===== config.mk =====
export PLATFORM = asap7
export DESIGN_NAME = jbus_txn_tracker
export DESIGN_NICKNAME = d
export VERILOG_FILES = /design/src/rtl/jbus_trk_pkg.sv /design/src/rtl/jbus_parity_chk.sv /design/src/rtl/jbus_txn_tracker.sv
export SDC_FILE = /design/constraint.sdc
export NUM_CORES = 1
export LEC_CHECK = 0
export BUFFER_PORTS_ARGS = -buffer_cell BUFx2_ASAP7_75t_R
export CORE_MARGIN = 0.75
export CORE_UTILIZATION = 40
export CORNER = TC
export CTS_BUF_LIST = BUFx16f_ASAP7_75t_R
export DETAILED_ROUTE_END_ITERATION = 7
export PLACE_DENSITY = 0.69
export SETUP_SLACK_MARGIN = 50.0
export SLEW_MARGIN = 10
export SYNTH_ARGS = -nofsm -noshare
export SYNTH_HDL_FRONTEND = slang
export SYNTH_SLANG_ARGS = --single-unit

===== constraint.sdc =====
# times in ps, capacitances in fF
create_clock -name jbus_j_clk -period 400 [get_ports jbus_j_clk]
set_input_delay 0 -clock jbus_j_clk [delete_from_list [all_inputs] [get_ports jbus_j_clk]]
set_output_delay 0 -clock jbus_j_clk [all_outputs]
set_load 5 [all_outputs]

===== src/rtl/jbus_trk_pkg.sv =====
// Shared definitions for the JBus transaction tracker: adtype field layout,
// cycle classes, FSM states and error codes.
package jbus_trk_pkg;

  localparam logic [7:0] ADTYPE_IDLE = 8'hFF;
  localparam int TYPE_HI = 7;
  localparam int TYPE_LO = 6;
  localparam int CMD_HI  = 5;
  localparam int CMD_LO  = 3;
  localparam int PORT_HI = 2;
  localparam int PORT_LO = 0;

  typedef enum logic [2:0] {
    CMD_READ  = 3'd0,
    CMD_WRITE = 3'd1
  } jbus_cmd_e;

  typedef enum logic [1:0] {
    CYC_IDLE = 2'd0,
    CYC_REQ  = 2'd1,
    CYC_DATA = 2'd2,
    CYC_RET  = 2'd3
  } cyc_class_e;

  typedef enum logic [1:0] {
    ST_IDLE  = 2'd0,
    ST_WDATA = 2'd1,
    ST_RDATA = 2'd2
  } trk_state_e;

  localparam logic [2:0] ERR_NONE        = 3'd0;
  localparam logic [2:0] ERR_PARITY      = 3'd1;
  localparam logic [2:0] ERR_SHORT_BURST = 3'd2;
  localparam logic [2:0] ERR_STRAY_DATA  = 3'd3;
  localparam logic [2:0] ERR_OVERFLOW    = 3'd4;
  localparam logic [2:0] ERR_UNEXP_RET   = 3'd5;
  localparam logic [2:0] ERR_TIMEOUT     = 3'd6;
  localparam logic [2:0] ERR_BAD_PORT    = 3'd7;

  // Any 00-type code other than all-ones is still treated as an idle cycle.
  function automatic cyc_class_e decode_class(input logic [7:0] adtype);
    cyc_class_e cls;
    cls = CYC_IDLE;
    if (adtype != ADTYPE_IDLE) begin
      case (adtype[TYPE_HI:TYPE_LO])
        2'b01:   cls = CYC_REQ;
        2'b10:   cls = CYC_DATA;
        2'b11:   cls = CYC_RET;
        default: cls = CYC_IDLE;
      endcase
    end
    return cls;
  endfunction

endpackage


===== src/rtl/jbus_parity_chk.sv =====
// Even-parity compare of each 32-bit slice of j_ad against its j_adp bit.
module jbus_parity_chk #(
  parameter int AD_WIDTH = 128
) (
  input  logic [AD_WIDTH-1:0]    ad,
  input  logic [AD_WIDTH/32-1:0] adp,
  output logic                   mismatch
);

  logic [AD_WIDTH/32-1:0] calc;

  always_comb begin
    calc = '0;
    for (int i = 0; i < AD_WIDTH/32; i++) begin
      calc[i] = ^ad[32*i +: 32];
    end
  end

  assign mismatch = |(calc ^ adp);

endmodule


===== src/rtl/jbus_txn_tracker.sv =====
// JBus cycle tracker: burst FSM, per-port outstanding reads, read timeout and
// error reporting. Define JBUS_TRACK_PARITY_EN to build in the parity checker.
module jbus_txn_tracker
  import jbus_trk_pkg::*;
#(
  parameter int NUM_PORTS   = 7,
  parameter int AD_WIDTH    = 128,
  parameter int OUTST_DEPTH = 16,
  parameter int WR_BEATS    = 4,
  parameter int RD_BEATS    = 4,
  parameter int TIMEOUT_CYC = 1024
) (
  input  logic                                          jbus_j_clk,
  input  logic                                          jbus_j_rst,
  input  logic [AD_WIDTH-1:0]                           jbus_j_ad,
  input  logic [AD_WIDTH/32-1:0]                        jbus_j_adp,
  input  logic [7:0]                                    jbus_j_adtype,
  output logic                                          bus_is_idle,
  output logic                                          uncompleted_accesses,
  output logic [NUM_PORTS*$clog2(OUTST_DEPTH+1)-1:0]    outst_cnt,
  output logic                                          err_valid,
  output logic [2:0]                                    err_code,
  output logic [2:0]                                    err_port,
  output logic [15:0]                                   err_count
);

  localparam int CW = $clog2(OUTST_DEPTH + 1);
  localparam int BW = $clog2(((WR_BEATS > RD_BEATS) ? WR_BEATS : RD_BEATS) + 1);
  localparam int TW = $clog2(TIMEOUT_CYC + 1);
  localparam logic [3:0] NP = 4'(NUM_PORTS);

  trk_state_e    state_q, state_d;
  logic [BW-1:0] beats_q, beats_d;
  logic [2:0]    burst_port_q, burst_port_d;
  logic [CW-1:0] outst_q [NUM_PORTS];
  logic [CW-1:0] outst_d [NUM_PORTS];
  logic [TW-1:0] timer_q, timer_d;
  logic          err_valid_q, err_valid_d;
  logic [2:0]    err_code_q, err_code_d;
  logic [2:0]    err_port_q, err_port_d;
  logic [15:0]   err_count_q, err_count_d;
  logic          bus_idle_q, bus_idle_d;
  logic          unc_q, unc_d;

  cyc_class_e cls;
  logic [2:0] port;
  logic [2:0] cmd;
  logic       is_hdr;
  logic       bad_port;
  logic       parity_err;
  logic       any_outst;
  logic [7:1] err_flags;

  assign cls  = decode_class(jbus_j_adtype);
  assign port = jbus_j_adtype[PORT_HI:PORT_LO];
  assign cmd  = jbus_j_adtype[CMD_HI:CMD_LO];

`ifdef JBUS_TRACK_PARITY_EN
  jbus_parity_chk #(.AD_WIDTH(AD_WIDTH)) u_parity (
    .ad       (jbus_j_ad),
    .adp      (jbus_j_adp),
    .mismatch (parity_err)
  );
`else
  logic unused_bus;
  assign unused_bus = ^{jbus_j_ad, jbus_j_adp};
  assign parity_err = 1'b0;
`endif

  always_comb begin
    state_d      = state_q;
    beats_d      = beats_q;
    burst_port_d = burst_port_q;
    outst_d      = outst_q;
    timer_d      = timer_q;
    err_flags    = '0;
    err_code_d   = ERR_NONE;
    err_port_d   = 3'd0;
    any_outst    = 1'b0;
    unc_d        = 1'b0;
    is_hdr       = (cls == CYC_REQ) || (cls == CYC_RET);
    bad_port     = is_hdr && ({1'b0, port} >= NP);

    for (int p = 0; p < NUM_PORTS; p++) begin
      if (outst_q[p] != '0) any_outst = 1'b1;
    end

    if (parity_err && (cls != CYC_IDLE)) err_flags[ERR_PARITY] = 1'b1;

    if (state_q != ST_IDLE) begin
      if (cls == CYC_DATA) begin
        beats_d = beats_q - 1'b1;
        if (beats_q == BW'(1)) state_d = ST_IDLE;
      end else begin
        err_flags[ERR_SHORT_BURST] = 1'b1;
        state_d = ST_IDLE;
        beats_d = '0;
      end
    end else if (cls == CYC_DATA) begin
      err_flags[ERR_STRAY_DATA] = 1'b1;
    end

    // A header aborting a burst is handled exactly as if seen from IDLE.
    if (is_hdr) begin
      if (bad_port) err_flags[ERR_BAD_PORT] = 1'b1;
      if (cls == CYC_RET) begin
        state_d      = ST_RDATA;
        beats_d      = BW'(RD_BEATS);
        burst_port_d = port;
      end else if (cmd == CMD_WRITE) begin
        state_d      = ST_WDATA;
        beats_d      = BW'(WR_BEATS);
        burst_port_d = port;
      end
      for (int p = 0; p < NUM_PORTS; p++) begin
        if (!bad_port && (port == 3'(p))) begin
          if ((cls == CYC_REQ) && (cmd == CMD_READ)) begin
            if (outst_q[p] == CW'(OUTST_DEPTH)) err_flags[ERR_OVERFLOW] = 1'b1;
            else outst_d[p] = outst_q[p] + 1'b1;
          end
          if (cls == CYC_RET) begin
            if (outst_q[p] == '0) err_flags[ERR_UNEXP_RET] = 1'b1;
            else outst_d[p] = outst_q[p] - 1'b1;
          end
        end
      end
    end

    if ((cls == CYC_RET) || !any_outst) begin
      timer_d = '0;
    end else if (timer_q == TW'(TIMEOUT_CYC - 1)) begin
      err_flags[ERR_TIMEOUT] = 1'b1;
      timer_d = '0;
    end else begin
      timer_d = timer_q + 1'b1;
    end

    for (int c = 7; c >= 1; c--) begin
      if (err_flags[c]) err_code_d = 3'(c);
    end
    case (err_code_d)
      ERR_PARITY:      err_port_d = is_hdr ? port : 3'd0;
      ERR_SHORT_BURST: err_port_d = burst_port_q;
      ERR_OVERFLOW,
      ERR_UNEXP_RET,
      ERR_BAD_PORT:    err_port_d = port;
      default:         err_port_d = 3'd0;
    endcase
    err_valid_d = |err_flags;
    err_count_d = err_count_q + 16'((err_valid_d && (err_count_q != 16'hFFFF)) ? 1 : 0);

    for (int p = 0; p < NUM_PORTS; p++) begin
      if (outst_d[p] != '0) unc_d = 1'b1;
    end
    bus_idle_d = (state_q == ST_IDLE) && (cls == CYC_IDLE);
  end

  always_ff @(posedge jbus_j_clk or posedge jbus_j_rst) begin
    if (jbus_j_rst) begin
      state_q      <= ST_IDLE;
      beats_q      <= '0;
      burst_port_q <= 3'd0;
      outst_q      <= '{default: '0};
      timer_q      <= '0;
      err_valid_q  <= 1'b0;
      err_code_q   <= ERR_NONE;
      err_port_q   <= 3'd0;
      err_count_q  <= 16'd0;
      bus_idle_q   <= 1'b1;
      unc_q        <= 1'b0;
    end else begin
      state_q      <= state_d;
      beats_q      <= beats_d;
      burst_port_q <= burst_port_d;
      outst_q      <= outst_d;
      timer_q      <= timer_d;
      err_valid_q  <= err_valid_d;
      err_code_q   <= err_code_d;
      err_port_q   <= err_port_d;
      err_count_q  <= err_count_d;
      bus_idle_q   <= bus_idle_d;
      unc_q        <= unc_d;
    end
  end

  for (genvar g = 0; g < NUM_PORTS; g++) begin : g_pack
    assign outst_cnt[g*CW +: CW] = outst_q[g];
  end

  assign bus_is_idle          = bus_idle_q;
  assign uncompleted_accesses = unc_q;
  assign err_valid            = err_valid_q;
  assign err_code             = err_code_q;
  assign err_port             = err_port_q;
  assign err_count            = err_count_q;

endmodule

==> impl_results.md, run 1 <==
- Status: completed
- Post-synth ARST share: 1.00
- Worst-path fanout max: 8
- Crit-path max cell delay: 61 ps
- Synth Area per Inst: 0.130 µm²
- Sequential share of the synthesized area: 0.350
- Simple-gate share of the synthesized area: 0.315
- Vias in the first global route: 6427
- Final period util: 0.901
- Synthesized instance count: 656
- Hold Violations, Final: 0
- Post-DP HPWL: 1490 µm
- Slowest-stage cell, CP: DFFASRHQNx1
- Power Total: 956 µW
- Via density: 7.57
- Period minus WS final: 360 ps
- Pin count of the biggest net entering global routing: 63
- Critical path capture point type: flip-flop
- Setup TNS: 0 ps
- Min-Delay Endpoint: outst_cnt[3]
- Flop-to-flop setup slack: 40 ps
- Root buf cell: BUFx16f
- Hold Crit Class: in -> reg
- Most used cell, CP: OR4x1
- Post-synthesis xor/xnor area fraction: 0.0325
- Reg-to-Reg End: err_count[13]
- Pins Over Slew Limit: 0
- Largest family of logic cells by synthesized area: simple AND/OR/NAND/NOR gates
- WP data required: 429 ps
- CTS clk-pin slew, worst paths: 12 ps
- Share of cells above drive strength 1: 0.327
- Hold Path Origin: jbus_j_adtype[6]
- Initial drt markers: 194
- Crit-path cells: OR5x1 -> OR4x1 -> OR4x1 -> OA211x2 -> AO31x2 -> OR4x1 -> XNOR2x2
- Startpoint Class: flip-flop
- WL M3: 1020 µm
- Synth unique cells: 40
- Initial Util: 0.410
- Routability congestion estimate: 0.583
- First-pass GRT wire length: 3230 µm
- Commonest register cell after synthesis: DFFASRHQNx1
- # rows: 53
- Critical path's top delay family: simple AND/OR/NAND/NOR gates
- I/O pin total: 202
- M4 wire length: 216 µm
- Antenna viol nets, final: 0
- DRC: 0
- R2r startpoint: timer_q[3]
- Pwr dens: 9260 mW/mm²
- Setup CP Type: reg -> reg
- CTS tree: built
- Die Span X: 16.1 µm
- Worst hold margin: 4.01 ps
- Bufs and invs on worst path: 0
- Worst-Margin Slew: 132 ps
- Yosys warnings: 1
- Max Clk Rate: 2770 MHz
- DR pass1 iterations: 4
- VDD IR max: 3.29 mV
- Global Route Usage Sum: 0.0950
- Antenna cells: 0
- Final setup violating endpoints: 0
- CTS H-tree lvls: 3
- PnR worst setup slack: 39.6 ps
- CTS sink count: 79
- Mapped Area: 85.6 µm²
- Die ar.: 260 µm²
- Hold Crit Depth: 3
- Remaining global-route overflow: 0
- M2 wire length: 733 µm
- Max Cap Viol: 0
- Worst slack, placed: 21.0 ps
- Final #Nets: 972
- Core Area: 209 µm²
- Die H: 16.1 µm
- Routed wire per std cell: 2.15 µm
- IO Port Bufs: 69
- Routed wire length: 2020 µm
- Area of placed instances: 96.9 µm²
- Bufs on Longest Clock Path: 2
- Adder-Cell Fraction of Synth Area: 0
- Post-route cell area: 103 µm²
- Area Growth Syn to Fin: 20.6%
- Seq cells post-synth: 79
- Unrepaired setup endpoints after global routing: true
- Clock skew: 3.87 ps
- Clk Latency, worst-skew pair: 49 ps
- Post-synthesis compound-gate area fraction: 0.208
- Vias: 7119
- Worst rel slew slack: 0.589
- CTS Buf Count: 9
- Static Leak: 0.0814 µW
- R2R cell count: 7
- Arrival @ worst endpoint: 389 ps
## stage by stage
| stage | instances | util |
|---|---|---|
| 5_1_grt | 941 | 0.495 |
| 6_report | 941 | 0.495 |
| 2_1_floorplan | 734 | - |
| 3_3_place_gp | 899 | 0.464 |
| 4_1_cts | 937 | 0.493 |
| 3_5_place_dp | 899 | 0.464 |
## area by class of cell
type	count	area [µm²]
Multi-Input combinational cell	439	47.8
Clock buffer	9	2.89
Inverter	86	3.83
Fill cell	1123	105
Sequential cell	79	29.9
Tie cell	79	3.46
Clock inverter	7	1.08
Tap cell	106	3.09
Timing Repair Buffer	136	11.1
## cells by family (layout without fill, tap and decap cells)
kind of cell    count (synthesis)  after routing
compound gates                138            139
xor+xnor                       17             17
buf+inv                       138            238
flops                          79             79
other cells                     1             79
simple gates                  283            283
## placed cells by master, fill, tap and decap left out, types with 5 or more instances in the layout
master       instances
BUFx6f               6
OR4x1               36
AO221x1              9
INVx1               84
OA21x2              15
BUFx3               54
TIEHIx1             79
AO32x1              12
NOR2x1              12
AO21x1              24
OR5x1               19
AND4x1              24
AOI211x1            12
XNOR2x2             10
AOI22x1              6
NAND2x1             36
OR3x1               36
AOI21x1              9
AND2x2              45
OA211x2             11
BUFx16f              9
DFFASRHQNx1         79
AND5x1              15
AO31x2               5
OA33x2               5
OR2x2               13
OAI21x1             17
BUFx2               76
AND3x1              41
## layer usage
metal  track usage  vias up  part of all wire
M6               0        0                 0
M2           0.220     3891              0.36
M1               -     2651                 -
M4          0.0239       63              0.11
M5          0.0230        2             0.026
M7               0        -                 0
M3           0.195      512              0.50
## worst max-delay path by stage
stage	depth (start not counted)	start	slack [ps]	to
after floorplan	8	timer_q[0]	3	err_count[15]
after global placement	7	timer_q[2]	22	err_count[15]
after detailed placement	7	timer_q[2]	21	err_count[15]
after CTS	7	timer_q[3]	41	err_count[13]
after global routing	7	timer_q[3]	30	err_count[13]
final	7	timer_q[3]	40	err_count[13]
## state kept, by name, indices dropped and copies added, names as in the netlist
signal and flops:
burst_port_q 3, bus_is_idle 1, err_count 16, err_code 3, state_q 2, timer_q 11
err_valid 1, uncompleted_accesses 1, err_port 3, beats_q 3, outst_cnt 35
## synth_stat cells (all sizes together) (4+ instances only)
master     instances  area (µm²)
AND2              45        3.94
AND3              41        3.59
AND4              24        2.45
AND5              15        1.75
AO21              24        2.10
AO22               4       0.525
AO221              9        1.31
AO31               4       0.933
AO32              12        1.40
AOI21              9        1.05
AOI211            12        2.10
AOI22              6       0.875
BUF               52        4.23
DFFASRHQN         79        29.9
INV               86        3.82
NAND2             37        3.30
NOR2              12        1.05
OA21              15        1.53
OA211             11        1.28
OA33               5       0.729
OAI21             17        1.98
OR2               13        1.14
OR3               37        3.25
OR4               37        3.78
OR5               19        2.22
XNOR2             14        2.30
## worst register-to-register path: cells and delay by family (launching register included)
family,cells,stage delay [ps]
flops,1,61
compound gates,2,70
xor+xnor,1,30
simple gates,4,180
## where the power goes
group | leakage (µW) | switching [µW] | total (µW) | internal, µW
sequential | 0.0133 | 39.8 | 287 | 247
combinational | 0.0627 | 229 | 392 | 162
clock | 0.00540 | 113 | 277 | 164
total | 0.0814 | 383 | 956 | 573
## timing repair
item / 4_1_cts / 5_1_grt
setup endpoints to repair: 15 / 16
pin swaps: 13 / 5
cloned: 1 / 0
hold buffers: 7 / 0
setup buffers: 14 / 4
resized for setup: 1 / 0
endpoints found under the hold margin: 19 / 0
No activity file was read; power rests on OpenSTA's default activity.
==> run 2, diff against run 1 <==
Settings changed: CORE_UTILIZATION 40 to 49, PLACE_DENSITY 0.69 to 0.81.
==> impl_results.md, run 2 (synthesized netlist as in run 1, its figures left out) <==
- Status: completed
- Core Area: 171 µm² (-18%)
- Switching Power: 385 µW (+0.63%)
- First-pass GRT wire length: 3070 µm (-4.7%)
- CTS H-tree lvls: 3 (unchanged)
- Final period util: 0.898 (-0.00301)
- Period minus WS final: 359 ps (-1.20 ps)
- Unrepaired setup endpoints after global routing: true
- M2 wire length: 690 µm (-5.9%)
- Critical path capture point type: flip-flop
- CTS Buf Count: 9 (unchanged)
- Worst-path fanout max: 6 (-2)
- Final #Nets: 967 (-0.51%)
- Most common cell after layout, fill and taps aside: INVx1
- Bufs on Longest Clock Path: 2 (unchanged)
- Clk Latency, worst-skew pair: 50 ps (about the same)
- CTS sink count: 79 (unchanged)
- Clock skew: 4.60 ps (+0.729 ps)
- Hold Crit Depth: 3 (unchanged)
- Startpoint Class: flip-flop
- # rows: 48 (-9.4%)
- Most frequent cells in the layout: 84 x INVx1, 79 x DFFASRHQNx1, 79 x TIEHIx1, 74 x BUFx2, 53 x BUFx3
- Die Span X: 14.7 µm (-8.7%)
- Setup TNS: 0 ps (unchanged)
- CTS clk-pin slew, worst paths: 13 ps (about the same)
- Pin count of the biggest net entering global routing: 36 (-43%)
- WL M3: 955 µm (-6.4%)
- IO Port Bufs: 69 (unchanged)
- Worst rel slew slack: 0.532 (-0.0573)
- Pwr dens: 9340 mW/mm² (+0.85%)
- Pins Over Slew Limit: 0 (unchanged)
- Vias: 7210 (+1.3%)
- R2R cell count: 7 (unchanged)
- Flop pwr share: 0.300 (about the same)
- Max reg flops: 35 (unchanged)
- Vias in the first global route: 6475 (+0.75%)
- Area of placed instances: 96.5 µm² (-0.42%)
- Hold Crit Class: in -> reg
- DR pass1 iterations: 4 (unchanged)
- Final setup violating endpoints: 0 (unchanged)
- VDD IR max: 3.42 mV (+4.1%)
- Static Leak: 0.0808 µW (-0.73%)
- FILL cells: 881 (-22%)
- Post-DP HPWL: 1460 µm (-1.9%)
- Post-route cell area: 103 µm² (-0.49%)
- Via density: 7.79 (+2.9%)
- WP data required: 430 ps (about the same)
- Max Clk Rate: 2780 MHz (+0.33%)
- Sw Ratio: 0.401 (+0.00110)
- Routability congestion estimate: 0.617 (+5.9%)
- DRC: 0 (unchanged)
- Max Cap Viol: 0 (unchanged)
- Root buf cell: BUFx16f
- Top routing layer in use: M5
- Clock Power Share: 0.295 (+0.005)
- Arrival @ worst endpoint: 389 ps (about the same)
- Antenna viol nets, final: 0 (unchanged)
- Hold Violations, Final: 0 (unchanged)
- Comb pwr share: 0.404 (-0.006)
- CTS tree: built
- M4 wire length: 276 µm (+28%)
- Initial Util: 0.501 (+0.0910)
- Area Growth Syn to Fin: 20.0%
- Worst-Margin Slew: 150 ps (+18.3 ps)
- Initial drt markers: 189 (-2.6%)
- Die ar.: 217 µm² (-17%)
- Routed wire per std cell: 2.11 µm (-1.7%)
- Remaining global-route overflow: 0 (unchanged)
- Global Route Usage Sum: 0.111 (+0.0158)
- Pint: 574 µW (+0.17%)
- Setup CP Type: reg -> reg
- Routed wire length: 1960 µm (-3.3%)
- Share of cells above drive strength 1: 0.324 (-0.00285)
- Die H: 14.7 µm (-8.7%)
- I/O pin total: 202 (unchanged)
- Antenna cells: 0 (unchanged)
## run 2: worst paths after layout
check                                  from       endpoint  slack (ps)
hold / removal             jbus_j_adtype[6]   outst_cnt[3]           4
min in group asynchronous        jbus_j_rst   err_count[1]          14
hold reg to reg               err_count[15]  err_count[15]          59
max in group asynchronous        jbus_j_rst  outst_cnt[11]         266
setup reg to reg                 timer_q[4]  err_count[13]          41
setup / recovery                 timer_q[4]  err_count[13]          41
## run 2: power groups by stage
| stage | clock (µW) | sequential [µW] | combinational [µW] |
|---|---|---|---|
| floorplan | 0 | 288 | 290 |
| global placement | 0 | 293 | 362 |
| detailed placement | 0 | 293 | 365 |
| CTS | 285 | 287 | 382 |
| global route | 294 | 291 | 404 |
| finish | 283 | 288 | 388 |
## run 2: routing by layer
layer,vias to the layer above,global-route usage
M1,2643,-
M2,3906,0.265
M3,611,0.221
M4,50,0.0361
M5,0,0.0198
M6,0,0
M7,-,0
## run 2: worst max-delay path: stages (launching register included)
cell and delay, ps:
DFFASRHQNx1 63, OR5x1 50, OR4x1 43, OR4x1 41, OA211x2 38, AO31x2 31, OR4x1 42, XNOR2x2 31
## run 2: timing repair
item | CTS | global route
hold endpoints to repair | 35 | 0
cloned | 1 | 0
setup buffers | 10 | 5
pin swaps | 10 | 5
endpoints found under the setup margin | 15 | 15
gates resized for setup | 1 | 1
hold buffers | 5 | 0
## run 2: stage by stage
| stage | total power, µW | worst slack (ps) | hold WS, ps | util | cells |
|---|---|---|---|---|---|
| final | 959 | 40.8 | 4.42 | 0.602 | 926 |
| after global routing | 989 | 33.0 | 3.12 | 0.602 | 926 |
| after CTS | 954 | 38.0 | 2.94 | 0.599 | 921 |
| after detailed placement | 658 | 16.1 | 37.7 | 0.565 | 889 |
| after global placement | 654 | 16.6 | 37.4 | 0.565 | 889 |
| after floorplan | 578 | 3.08 | 12.3 | - | 734 |
## run 2: area by class of cell
type                       count  area [µm²]  area share
timing repair buffer         131        10.6       0.103
inverter                      86        3.83      0.0373
sequential                    79        29.9       0.292
tap                           96        2.80      0.0272
clock buffer                   9        2.89      0.0281
clock inverter                 7        1.21      0.0118
tie                           79        3.46      0.0336
multi-input combinational    439        48.0       0.467
